[src/rtl/range_comparator_hyst_if.sv]
// ----------------------------------------------------------------------------
// range_comparator_hyst_if
//
// Purpose:
//   Bundles the sample stream and the classification stream of the range
//   comparator into one interface. The producer and consumer side of the
//   comparator both live here, so a single connection carries the whole
//   handshake.
//
// Parameters:
//   WIDTH      bit width of num, lo and hi
//
// Signals:
//   num        sample value                         (producer -> comparator)
//   lo, hi     run-time thresholds                  (producer -> comparator)
//   in_valid   num is valid                         (producer -> comparator)
//   in_ready   comparator can take num              (comparator -> producer)
//   out        one-hot class {below, within, above} (comparator -> consumer)
//   out_valid  out holds an unconsumed result       (comparator -> consumer)
//   out_ready  consumer takes out                   (consumer -> comparator)
//   cfg_err    last accepted sample had lo > hi     (comparator -> consumer)
//
// Modports:
//   master     environment view (drives samples, thresholds and out_ready)
//   slave      comparator view
// ----------------------------------------------------------------------------
interface range_comparator_hyst_if #(
  parameter int WIDTH = 4
);
  logic [WIDTH-1:0] num;
  logic [WIDTH-1:0] lo;
  logic [WIDTH-1:0] hi;
  logic             in_valid;
  logic             in_ready;
  logic [2:0]       out;
  logic             out_valid;
  logic             out_ready;
  logic             cfg_err;

  modport master (
    output num,
    output lo,
    output hi,
    output in_valid,
    output out_ready,
    input  in_ready,
    input  out,
    input  out_valid,
    input  cfg_err
  );

  modport slave (
    input  num,
    input  lo,
    input  hi,
    input  in_valid,
    input  out_ready,
    output in_ready,
    output out,
    output out_valid,
    output cfg_err
  );
endinterface

[src/rtl/range_comparator_hyst.sv]
// ----------------------------------------------------------------------------
// range_comparator_hyst
//
// Purpose:
//   Streaming window comparator with hysteresis. Every accepted sample is
//   classified against the thresholds lo/hi as below, within or above and
//   the result is presented one cycle later as a one-hot code together with
//   out_valid. The previous class is remembered so that leaving the below
//   or above region requires crossing the threshold by HYST extra LSBs,
//   which suppresses chatter from noisy samples sitting on a threshold.
//
// Parameters:
//   WIDTH   bit width of num, lo and hi
//   HYST    hysteresis margin in LSBs (0 gives a plain comparator),
//           allowed range 0 .. 2**WIDTH
//   CNT_W   width of each statistics counter (only with STATS_EN)
//
// Ports:
//   clk_i         rising-edge clock
//   rst_i         synchronous active-high reset
//   cmp           range_comparator_hyst_if.slave, the sample / result stream
//   cnt_clr_i     synchronous clear of all counters   (STATS_EN only)
//   cnt_below_o   accepted results classified below   (STATS_EN only)
//   cnt_within_o  accepted results classified within  (STATS_EN only)
//   cnt_above_o   accepted results classified above   (STATS_EN only)
//
// Configuration macro:
//   STATS_EN  when defined, adds the saturating per-class result counters
//             and their ports. Without it the comparator is otherwise
//             identical.
// ----------------------------------------------------------------------------
module range_comparator_hyst #(
  parameter int WIDTH = 4,
  parameter int HYST  = 1,
  parameter int CNT_W = 8
) (
  input  logic                   clk_i,
  input  logic                   rst_i,
`ifdef STATS_EN
  input  logic                   cnt_clr_i,
  output logic [CNT_W-1:0]       cnt_below_o,
  output logic [CNT_W-1:0]       cnt_within_o,
  output logic [CNT_W-1:0]       cnt_above_o,
`endif
  range_comparator_hyst_if.slave cmp
);

  // Two extra bits give a sign bit plus headroom, so lo+HYST and hi-HYST
  // can neither wrap past the top nor turn a small hi into a huge number.
  localparam int EXT_W = WIDTH + 2;
  localparam logic signed [EXT_W-1:0] HYST_S = EXT_W'(HYST);

  // Parameter sanity checks at elaboration.
  generate
    if (WIDTH < 1) begin : gBadWidth
      $error("range_comparator_hyst: WIDTH must be at least 1");
    end
    if (HYST < 0 || HYST > (2 ** WIDTH)) begin : gBadHyst
      $error("range_comparator_hyst: HYST must lie in 0 .. 2**WIDTH");
    end
    if (CNT_W < 1) begin : gBadCntW
      $error("range_comparator_hyst: CNT_W must be at least 1");
    end
  endgenerate

  typedef enum logic [1:0] {
    ST_NONE,
    ST_BELOW,
    ST_WITHIN,
    ST_ABOVE
  } state_e;

  state_e     state_q, state_d;
  logic [2:0] out_q, out_d;
  logic       outValid_q, outValid_d;
  logic       cfgErr_q, cfgErr_d;

  logic                    inReady;
  logic                    accept;
  logic                    cfgBad;
  logic signed [EXT_W-1:0] numExt, loExt, hiExt;
  logic signed [EXT_W-1:0] loEff, hiEff;
  logic                    isBelow, isWithin, isAbove;

  // Handshake: a new sample can enter whenever the output slot is empty or
  // is being drained in this very cycle, which gives full throughput.
  assign inReady = !outValid_q || cmp.out_ready;
  assign accept  = cmp.in_valid && inReady;

  // Thresholds crossed the wrong way round: no class can be given.
  assign cfgBad = (cmp.lo > cmp.hi);

  // Zero-extend into the signed working width before adding the margin.
  assign numExt = signed'({2'b00, cmp.num});
  assign loExt  = signed'({2'b00, cmp.lo});
  assign hiExt  = signed'({2'b00, cmp.hi});

  // The margin only applies to the side we are currently sitting on; from
  // NONE or WITHIN the plain thresholds are used.
  assign loEff = (state_q == ST_BELOW) ? (loExt + HYST_S) : loExt;
  assign hiEff = (state_q == ST_ABOVE) ? (hiExt - HYST_S) : hiExt;

  // With a large margin the widened ranges can overlap; below is tested
  // first so it wins, and the three flags stay mutually exclusive.
  assign isBelow  = (numExt < loEff);
  assign isAbove  = !isBelow && (numExt > hiEff);
  assign isWithin = !isBelow && !isAbove;

  // State and result registers. Reset drops any result still waiting to be
  // consumed.
  always_ff @(posedge clk_i) begin
    if (rst_i) begin
      state_q    <= ST_NONE;
      out_q      <= 3'b000;
      outValid_q <= 1'b0;
      cfgErr_q   <= 1'b0;
    end else begin
      state_q    <= state_d;
      out_q      <= out_d;
      outValid_q <= outValid_d;
      cfgErr_q   <= cfgErr_d;
    end
  end

  // Next-state and result logic. Everything holds unless a sample is
  // accepted; a consume without a new sample only clears out_valid and
  // leaves the last class visible on out.
  always_comb begin
    state_d    = state_q;
    out_d      = out_q;
    outValid_d = outValid_q;
    cfgErr_d   = cfgErr_q;

    if (accept) begin
      outValid_d = 1'b1;
      if (cfgBad) begin
        out_d    = 3'b000;
        cfgErr_d = 1'b1;
        state_d  = ST_NONE;
      end else begin
        out_d    = {isBelow, isWithin, isAbove};
        cfgErr_d = 1'b0;
        if (isBelow) begin
          state_d = ST_BELOW;
        end else if (isAbove) begin
          state_d = ST_ABOVE;
        end else begin
          state_d = ST_WITHIN;
        end
      end
    end else if (outValid_q && cmp.out_ready) begin
      outValid_d = 1'b0;
    end
  end

  assign cmp.in_ready  = inReady;
  assign cmp.out       = out_q;
  assign cmp.out_valid = outValid_q;
  assign cmp.cfg_err   = cfgErr_q;

`ifdef STATS_EN
  localparam logic [CNT_W-1:0] CNT_MAX = '1;

  logic [CNT_W-1:0] cntBelow_q, cntBelow_d;
  logic [CNT_W-1:0] cntWithin_q, cntWithin_d;
  logic [CNT_W-1:0] cntAbove_q, cntAbove_d;
  logic             countable;

  // Only real classifications are counted; a crossed-threshold sample
  // produces no class and therefore no count.
  assign countable = accept && !cfgBad;

  // Counter registers, cleared by reset.
  always_ff @(posedge clk_i) begin
    if (rst_i) begin
      cntBelow_q  <= '0;
      cntWithin_q <= '0;
      cntAbove_q  <= '0;
    end else begin
      cntBelow_q  <= cntBelow_d;
      cntWithin_q <= cntWithin_d;
      cntAbove_q  <= cntAbove_d;
    end
  end

  // Saturating increments on the same edge the result lands. A clear
  // request overrides an increment arriving in the same cycle.
  always_comb begin
    cntBelow_d  = cntBelow_q;
    cntWithin_d = cntWithin_q;
    cntAbove_d  = cntAbove_q;

    if (cnt_clr_i) begin
      cntBelow_d  = '0;
      cntWithin_d = '0;
      cntAbove_d  = '0;
    end else if (countable) begin
      if (isBelow && (cntBelow_q != CNT_MAX)) begin
        cntBelow_d = cntBelow_q + 1'b1;
      end
      if (isWithin && (cntWithin_q != CNT_MAX)) begin
        cntWithin_d = cntWithin_q + 1'b1;
      end
      if (isAbove && (cntAbove_q != CNT_MAX)) begin
        cntAbove_d = cntAbove_q + 1'b1;
      end
    end
  end

  assign cnt_below_o  = cntBelow_q;
  assign cnt_within_o = cntWithin_q;
  assign cnt_above_o  = cntAbove_q;
`endif

endmodule
[src/flat_wrapper.sv]
// flat-port wrapper written by rule: the top's interface ports become plain ports
module range_comparator_hyst_flat 
#(
  parameter int WIDTH = 4,
  parameter int HYST  = 1,
  parameter int CNT_W = 8
)
  (clk_i, rst_i, cmp_num, cmp_lo, cmp_hi, cmp_in_valid, cmp_out_ready, cmp_in_ready, cmp_out, cmp_out_valid, cmp_cfg_err);
  range_comparator_hyst_if #(.WIDTH(WIDTH)) cmp_i ();
  input  logic clk_i;
  input  logic rst_i;
  input wire logic [$bits(cmp_i.num)-1:0] cmp_num;
  input wire logic [$bits(cmp_i.lo)-1:0] cmp_lo;
  input wire logic [$bits(cmp_i.hi)-1:0] cmp_hi;
  input wire logic [$bits(cmp_i.in_valid)-1:0] cmp_in_valid;
  input wire logic [$bits(cmp_i.out_ready)-1:0] cmp_out_ready;
  output wire logic [$bits(cmp_i.in_ready)-1:0] cmp_in_ready;
  output wire logic [$bits(cmp_i.out)-1:0] cmp_out;
  output wire logic [$bits(cmp_i.out_valid)-1:0] cmp_out_valid;
  output wire logic [$bits(cmp_i.cfg_err)-1:0] cmp_cfg_err;
  assign cmp_i.num = cmp_num;
  assign cmp_i.lo = cmp_lo;
  assign cmp_i.hi = cmp_hi;
  assign cmp_i.in_valid = cmp_in_valid;
  assign cmp_i.out_ready = cmp_out_ready;
  assign cmp_in_ready = cmp_i.in_ready;
  assign cmp_out = cmp_i.out;
  assign cmp_out_valid = cmp_i.out_valid;
  assign cmp_cfg_err = cmp_i.cfg_err;
  range_comparator_hyst #(.WIDTH(WIDTH), .HYST(HYST), .CNT_W(CNT_W)) u_core (.clk_i(clk_i), .rst_i(rst_i), .cmp(cmp_i));
endmodule
[config.mk]
export PLATFORM = ihp-sg13g2
export DESIGN_NAME = range_comparator_hyst_flat
export DESIGN_NICKNAME = d
export VERILOG_FILES = /design/src/rtl/range_comparator_hyst_if.sv /design/src/rtl/range_comparator_hyst.sv /design/src/flat_wrapper.sv
export SDC_FILE = /design/constraint.sdc
export NUM_CORES = 1
export LEC_CHECK = 0
export CAP_MARGIN = 10
export CORE_AREA = 20 20 83 86
export CTS_BUF_LIST = sg13g2_buf_4 sg13g2_buf_8 sg13g2_buf_16
export DETAILED_ROUTE_END_ITERATION = 10
export DIE_AREA = 0 0 103 106
export DONT_BUFFER_PORTS = 1
export GPL_TIMING_DRIVEN = 0
export PLACE_DENSITY = 0.41
export SETUP_SLACK_MARGIN = 0.1
export SLEW_MARGIN = 20
export SYNTH_ARGS = -nofsm -noshare
export SYNTH_HDL_FRONTEND = slang
export SYNTH_SLANG_ARGS = --single-unit
[constraint.sdc]
create_clock -name clk_i -period 2.15 [get_ports clk_i]
set_clock_uncertainty 0.2 [all_clocks]
set_input_delay 0.1075 -clock clk_i [delete_from_list [all_inputs] [get_ports clk_i]]
set_output_delay 0.1075 -clock clk_i [all_outputs]
set_load 0.01 [all_outputs]
==> results.txt, run 1 <==
----------------------------------------------------
[Run status]
  Result of the run ... complete, but fails checks
  Failing checks ... negative hold slack

[Logic synthesis]
  Top FF cell, synth ... sg13g2_dfrbpq_1
  Proportion of synthesized chip area in sequential cells ... a little over a third
  Number of cells produced by synthesis ... 73
  Summed instance area of the synthesized netlist ... about 960 µm²
  Portion of synthesized cell area occupied by the leading cell type ... 35.8%
  Count of cell types in the netlist ... 21
  Synth warnings ... 1
  Top-count cell post-synth ... sg13g2_o21ai_1
  Per-instance average area after synthesis ... about 13 µm²
  Register bit count reported by yosys ... 7
  Most frequent cells after synthesis ... 8 x sg13g2_o21ai_1, 7 x sg13g2_dfrbpq_1, 7 x sg13g2_inv_1, 7 x sg13g2_nand2b_1, 6 x sg13g2_nand2_1
  Post-synthesis cell type with the largest combined area ... sg13g2_dfrbpq_1
  Main area contributors after synthesis ... sg13g2_dfrbpq_1 36%, sg13g2_o21ai_1 7.6%, sg13g2_nand3b_1 6.6%

[Worst setup path]
  Critical path startpoint category ... register
  Critical path start-end classification ... register to register
  R2r startpoint ... u_core.state_q[1]$_SDFFE_PP0P_
  End of the worst register-to-register path ... u_core.cmp.out[0]$_SDFFE_PP0P_
  Reg2reg setup slack ... 910 ps
  Critical Path Source ... u_core.state_q[1]$_SDFFE_PP0P_
  Cell depth of the worst flop-to-flop path ... 6
  Capture point of the worst path ... u_core.cmp.out[0]$_SDFFE_PP0P_
  Data arrival time of the worst path ... approximately 1100 ps
  Critical path required time ... between 1500 and 2000 ps
  Maximum net fanout on the critical path ... 4
  Endpoint kind of the worst setup timing path ... register

[STA]
  Final period demand of the worst path ... about 1200 ps
  Max-slew violation total from the final report ... 0
  Final Hold Slack ... -4.50 ps
  Total Neg Setup Slack ... 0 ps
  Setup-failing EPs final ... 0
  Ratio of final minimum period to clock period ... 57.5%
  Actual slew at the worst max-slew pin ... between 200 and 300 ps
  Fmax ... around 810 MHz
  RSZ-0062 raised after global routing ... false
  Worst slew slack as a fraction of its limit ... approximately nine tenths
  Final hold violation count ... 1
  Number of max-fanout violations in the final report ... 0
  Worst Slack Setup Final ... just over 900 ps

[Place]
  Number of port buffers ... 0
  Placed Cells incl. Taps ... 80
  Routability Congestion ... around 0.48
  Post-Place Setup Slack ... around 900 ps
  Half-perimeter wire length after placement ... about 1.7 mm

[Clock tree]
  CTS resizes ... 0
  Root buffer cell ... sg13g2_buf_4
  Number of buffers created by CTS ... 3
  Clock latency on the worst-skew pair ... 160 ps
  TritonCTS clock tree ... done
  Maximum buffer depth of the clock tree ... 2
  Clock sinks ... 7
  Clock transition at path regs ... roughly 40 ps
  Clock H-tree levels ... 1

[Cells and area]
  Fraction of final layout cells sized beyond drive strength 1 ... 7.95%
  Area of the multi-input gates ... roughly 560 µm²
  End-of-flow core utilization ... between 20% and 30%
  Non-Filler Instances ... between 80 and 90
  Final nets ... roughly 110
  Fill cell count ... 280
  Total area of sequential cells ... ~340 µm²
  Area growth from synthesis to layout ... 16.3%
  Number of antenna diodes ... 0

[Power and ir drop]
  Leakage power ... between 150 and 200 nW
  Power Dens Cells ... a little under 300 nW/µm²
  IR drop worst, VDD ... ~0.0019 V

[Worst hold path]
  Beginning of the worst hold path ... cmp_lo[3]
  Hold Path Class ... input pin to register

[Drt]
  Highest routed metal layer ... Metal4
  Sum of Metal3 wire segment lengths after detailed routing ... 861 µm
  Final wirelength ... 2.11 mm
  Vias per inst ... about 5.8
  Vias after detailed routing ... around 510
  DRT iter0 DRCs ... 25
  Metal4 layer wire length in the routed design ... about 2 µm
  Routed wire per std cell ... around 24 µm
  Remaining number of nets flagged by the antenna check after routing ... 0
  Initial DRT Pass Iterations ... 4
  Number of design rule violations left after detail routing ... 0
  Metal2 wire length ... about 1.2 mm

[Global route]
  Leftover overflow at the end of global routing ... 0
  Via count of the first global-routing pass ... between 500 and 600
  All-Layer GR Usage ... between 2 and 3%
  Global-route wire length before repair ... roughly 3.5 mm
  Largest net degree at the start of global routing ... 11
  Number of antenna violations at the first check in global routing ... 0

[Die]
  Core ar. ... between 3000 and 4000 µm²
  Core Rows ... 16
  Well-Tap Cells ... 0
  Die outline height ... about 110 µm
  Chip width ... slightly above 100 µm
  Initial core utilization ... 25.4%
  Die Footprint ... 10900 µm²
  Top-level port count ... 22

[Job]
  Reported max-cap violation count ... 0

----------------------------------------------------
==> through the flow <==
step	power, W	cell area (µm²)	hold slack (ps)
after detailed placement	0.000235	1010	-31.9
after CTS	0.000325	1110	3.40
after global routing	0.000338	1110	22.1
final	0.000322	1110	-4.50
after global placement	0.000234	1000	-36.0
after floorplan	0.000227	1000	-39.8
==> repair_timing <==
action / CTS / global route
setup buffers: 0 / 0
hold buffers: 3 / 0
hold endpoints to repair: 7 / 0
==> worst max-delay path: stages (launching register included) <==
cell	delay, ps
sg13g2_dfrbpq_1	200
sg13g2_nand2b_1	80
sg13g2_o21ai_1	100
sg13g2_a21o_1	130
sg13g2_a221oi_1	200
sg13g2_nand2_2	100
sg13g2_o21ai_1	110
==> power by group <==
part | internal [W] | switching (W) | total [W]
Combinational | 0.0000225 | 0.0000236 | 0.0000462
Clock | 0.0000523 | 0.0000312 | 0.0000837
Sequential | 0.000187 | 0.00000479 | 0.000192
==> cell type report <==
| class | instances | area share, % |
|---|---|---|
| Multi-Input combinational cell | 57 | 50.2 |
| Sequential cell | 7 | 30.8 |
| Timing Repair Buffer | 5 | 5.70 |
| Tie cell | 7 | 4.56 |
| Inverter | 8 | 4.40 |
| Clock buffer | 3 | 3.91 |
| Clock inverter | 1 | 0.489 |
==> cell usage in the layout (no fill, tap or decap), types with 2 or more instances in the layout <==
master	Yosys	layout
sg13g2_dlygate4sd3_1	0	3
sg13g2_a22oi_1	3	3
sg13g2_nor2b_1	3	3
sg13g2_nand2b_1	7	7
sg13g2_a221oi_1	4	4
sg13g2_nand3b_1	5	5
sg13g2_nand2_1	6	6
sg13g2_dfrbpq_1	7	7
sg13g2_and2_1	2	2
sg13g2_nor2b_2	2	2
sg13g2_or2_1	3	3
sg13g2_nor3_1	2	2
sg13g2_tiehi	1	7
sg13g2_inv_1	7	8
sg13g2_buf_1	0	2
sg13g2_buf_4	0	3
sg13g2_nor2_1	4	4
sg13g2_a21oi_1	4	4
sg13g2_o21ai_1	8	8
==> worst min path at each step <==
stage | endpoint | slack (ps) | cells after the start
floorplan | u_core.cmp.out_valid$_SDFFE_PP0P_ | -40 | 1
global placement | u_core.cmp.out_valid$_SDFFE_PP0P_ | -40 | 1
detailed placement | u_core.cmp.out_valid$_SDFFE_PP0P_ | -30 | 1
CTS | u_core.cmp.out[1]$_SDFFE_PP0P_ | 3 | 3
global route | u_core.state_q[1]$_SDFFE_PP0P_ | 20 | 3
finish | u_core.cmp.out[1]$_SDFFE_PP0P_ | -5 | 3
==> routing by layer <==
metal | track usage, % | vias to the layer above
Metal2 | 7.31 | 223
Metal5 | 0 | -
Metal4 | 0 | 0
Metal1 | - | 283
Metal3 | 4.87 | 2
==> cells by family after synthesis <==
family	synth area share [%]
simple gates	36.2
compound gates	22.1
buf+inv	5.11
flops	35.8
other cells	0.758
==> state kept, by name (all words and copies together) (netlist names) <==
register              count
u_core.cmp.out            3
u_core.state_q            2
u_core.cmp.cfg_err        1
u_core.cmp.out_valid      1
Power figures use the tool's default switching activity.
==> run 2: changes to the inputs <==
PLACE_DENSITY = 0.42   (was 0.41)
clock period = 1 ns   (was 2.15 ns; I/O delays follow)
==> run 2 against run 1 <==
  * The run ends with negative hold slack, negative setup slack unresolved
  * Flip-flop and latch count stayed put
  * Register-to-register slack worse by 1100 ps
  * Global-route usage is 0.087 points lower
  * Power is 120% higher
  * Combinational power is 120% higher
  * Sequential power is 120% higher
  * Cell count stayed put
  * Critical path type unchanged
==> results.txt, run 2 (same netlist as run 1, synthesis figures left out) <==
----------------------------------------------------
[Die]
  Die Footprint ... 10900 µm² (unchanged)
  Top-level port count ... 22 (unchanged)
  Initial core utilization ... 25.4% (unchanged)
  Core ar. ... 3770 µm² (unchanged)
  Die outline height ... 106 µm (unchanged)
  Chip width ... 103 µm (unchanged)
  Well-Tap Cells ... 0 (unchanged)
  Core Rows ... 16 (unchanged)

[STA]
  Final hold violation count ... 8 (+7)
  Final period demand of the worst path ... 1190 ps (-50.9 ps)
  Setup-failing EPs final ... 5 (+5)
  Max-slew violation total from the final report ... 0 (unchanged)
  Ratio of final minimum period to clock period ... 119% (+61 points)
  Worst Slack Setup Final ... -186 ps (-1100 ps)
  Final Hold Slack ... -259 ps (-254 ps)
  Number of max-fanout violations in the final report ... 0 (unchanged)
  Fmax ... 843 MHz (+4.3%)
  Worst slew slack as a fraction of its limit ... 93.8% (+5.3 points)
  Actual slew at the worst max-slew pin ... 155 ps (-133 ps)
  RSZ-0062 raised after global routing ... true

[Place]
  Placed instance area ... 1010 µm² (+0.36%)
  Number of port buffers ... 0 (unchanged)
  Routability Congestion ... 0.483 (+0.39%)
  Placed Cells incl. Taps ... 80 (unchanged)
  Half-perimeter wire length after placement ... 1.71 mm (-1.9%)

[Drt]
  Routed wire per std cell ... 24.0 µm (unchanged)
  Metal4 layer wire length in the routed design ... 11 µm (+450%)
  Initial DRT Pass Iterations ... 4 (unchanged)
  Metal2 wire length ... 1.31 mm (+5.3%)
  Vias after detailed routing ... 518 (+2.0%)
  Sum of Metal3 wire segment lengths after detailed routing ... 786 µm (-8.7%)
  Number of design rule violations left after detail routing ... 0 (unchanged)
  DRT iter0 DRCs ... 15 (-40%)
  Final wirelength ... 2.11 mm (unchanged)
  Vias per inst ... 5.89 (+2.0%)
  Remaining number of nets flagged by the antenna check after routing ... 0 (unchanged)

[Power and ir drop]
  Switching component of the power ... 0.000126 W (+110%)
  Internal power of the cells ... 0.000566 W (+120%)
  Sw Share ... 18.2% (-0.34 points)
  IR drop worst, VDD ... 0.00652 V (+250%)
  Power Dens Cells ... 619 nW/µm² (+110%)
  Leakage power ... 166 nW (-0.10%)
  Flop pwr share ... 59.7% (about the same)
  Logic pwr share ... 14.7% (+0.3 points)
  Clock power frac ... 25.6% (-0.4 points)

[Job]
  Reported max-cap violation count ... 0 (unchanged)

[Clock tree]
  TritonCTS clock tree ... done
  Clock H-tree levels ... 1 (unchanged)
  Clock latency on the worst-skew pair ... 160 ps (about the same)
  Maximum buffer depth of the clock tree ... 2 (unchanged)
  Root buffer cell ... sg13g2_buf_4
  Number of buffers created by CTS ... 3 (unchanged)
  Clock sinks ... 7 (unchanged)
  Clock transition at path regs ... 30 ps (about the same)

[Cells and area]
  Area of all placed cells without fillers ... 1120 µm² (+0.49%)
  Area growth from synthesis to layout ... 16.9%
  Fraction of final layout cells sized beyond drive strength 1 ... 15.9% (+8.0 points)
  Flip-flop count of the largest register, all copies and words added ... 3 (unchanged)
  Final nets ... 105 (unchanged)
  Number of antenna diodes ... 0 (unchanged)
  Non-Filler Instances ... 88 (unchanged)
  Most frequent cells in the layout ... 8 x sg13g2_inv_1, 8 x sg13g2_o21ai_1, 7 x sg13g2_tiehi

[Worst setup path]
  Endpoint kind of the worst setup timing path ... register
  Critical path start-end classification ... register to register
  Critical path required time ... 830 ps (-1150 ps)
  Maximum net fanout on the critical path ... 4 (unchanged)
  Critical path startpoint category ... register
  Data arrival time of the worst path ... 1020 ps (-50 ps)

[Global route]
  Global-route wire length before repair ... 3.37 mm (-2.9%)
  Largest net degree at the start of global routing ... 11 (unchanged)
  Number of antenna violations at the first check in global routing ... 0 (unchanged)
  Via count of the first global-routing pass ... 543 (-2.5%)
  All-Layer GR Usage ... 2.87% (-0.087 points)
  Leftover overflow at the end of global routing ... 0 (unchanged)

[Run status]
  Result of the run ... complete, but fails checks
  Failing checks ... negative hold slack, negative setup slack

[Worst hold path]
  Hold Path Class ... input pin to register

----------------------------------------------------
[run 2: worst max-delay path: stages, from the launching register on]
cell and delay, ps:
sg13g2_dfrbpq_2 180, sg13g2_nand2b_1 80, sg13g2_o21ai_1 130, sg13g2_a21o_1 140, sg13g2_a221oi_1 40, sg13g2_buf_2 110, sg13g2_or2_1 100, sg13g2_o21ai_1 80
[run 2: worst paths after layout]
path              slack (ps)  cells past startpoint                      startpoint                                 to
setup reg to reg        -190                      7  u_core.state_q[1]$_SDFFE_PP0P_     u_core.cmp.out[2]$_SDFFE_PP0P_
hold / removal          -260                      1                           rst_i  u_core.cmp.out_valid$_SDFFE_PP0P_
hold reg to reg          110                      2  u_core.state_q[0]$_SDFFE_PP0P_     u_core.state_q[0]$_SDFFE_PP0P_
setup / recovery        -190                      7  u_core.state_q[1]$_SDFFE_PP0P_     u_core.cmp.out[2]$_SDFFE_PP0P_
[run 2: cell type report]
type	instances	area (µm²)
multi-input cells	57	579
tie cells	7	50.8
flip-flops and latches	7	347
clock inverters	1	5.44
fillers	275	2650
clock buffers	3	43.5
inverters	8	49.0
repair buffers	5	45.4
[run 2: power by group through the flow]
stage	registers, W	logic (W)	clock network [W]
floorplan	0.000414	0.0000742	0
global placement	0.000417	0.0000871	0
detailed placement	0.000418	0.0000882	0
CTS	0.000415	0.000101	0.000186
global route	0.000416	0.000115	0.000197
finish	0.000414	0.000102	0.000177
[run 2: layer usage]
metal   track usage [%]  part of all wire, %  up-vias
Metal1                -                    -      283
Metal3             3.95                   37        4
Metal5                0                    0        -
Metal4                0                 0.52        0
Metal2             8.18                   62      231
[run 2: metrics by stage]
| step | TNS, ps | util (%) | worst slack [ps] | total power [W] |
|---|---|---|---|---|
| after global routing | -1310 | 29.7 | -285 | 0.000728 |
| after global placement | -1040 | 26.6 | -214 | 0.000504 |
| final | -755 | 29.7 | -186 | 0.000693 |
| after floorplan | -339 | - | -90.5 | 0.000488 |
| after detailed placement | -1130 | 26.8 | -219 | 0.000506 |
| after CTS | -856 | 29.5 | -196 | 0.000702 |
[run 2: what timing repair did]
item	CTS	global route
hold endpoints to repair	7	7
resized for setup	5	1
setup buffers	4	0
pin swaps	5	4
setup endpoints to repair	6	6
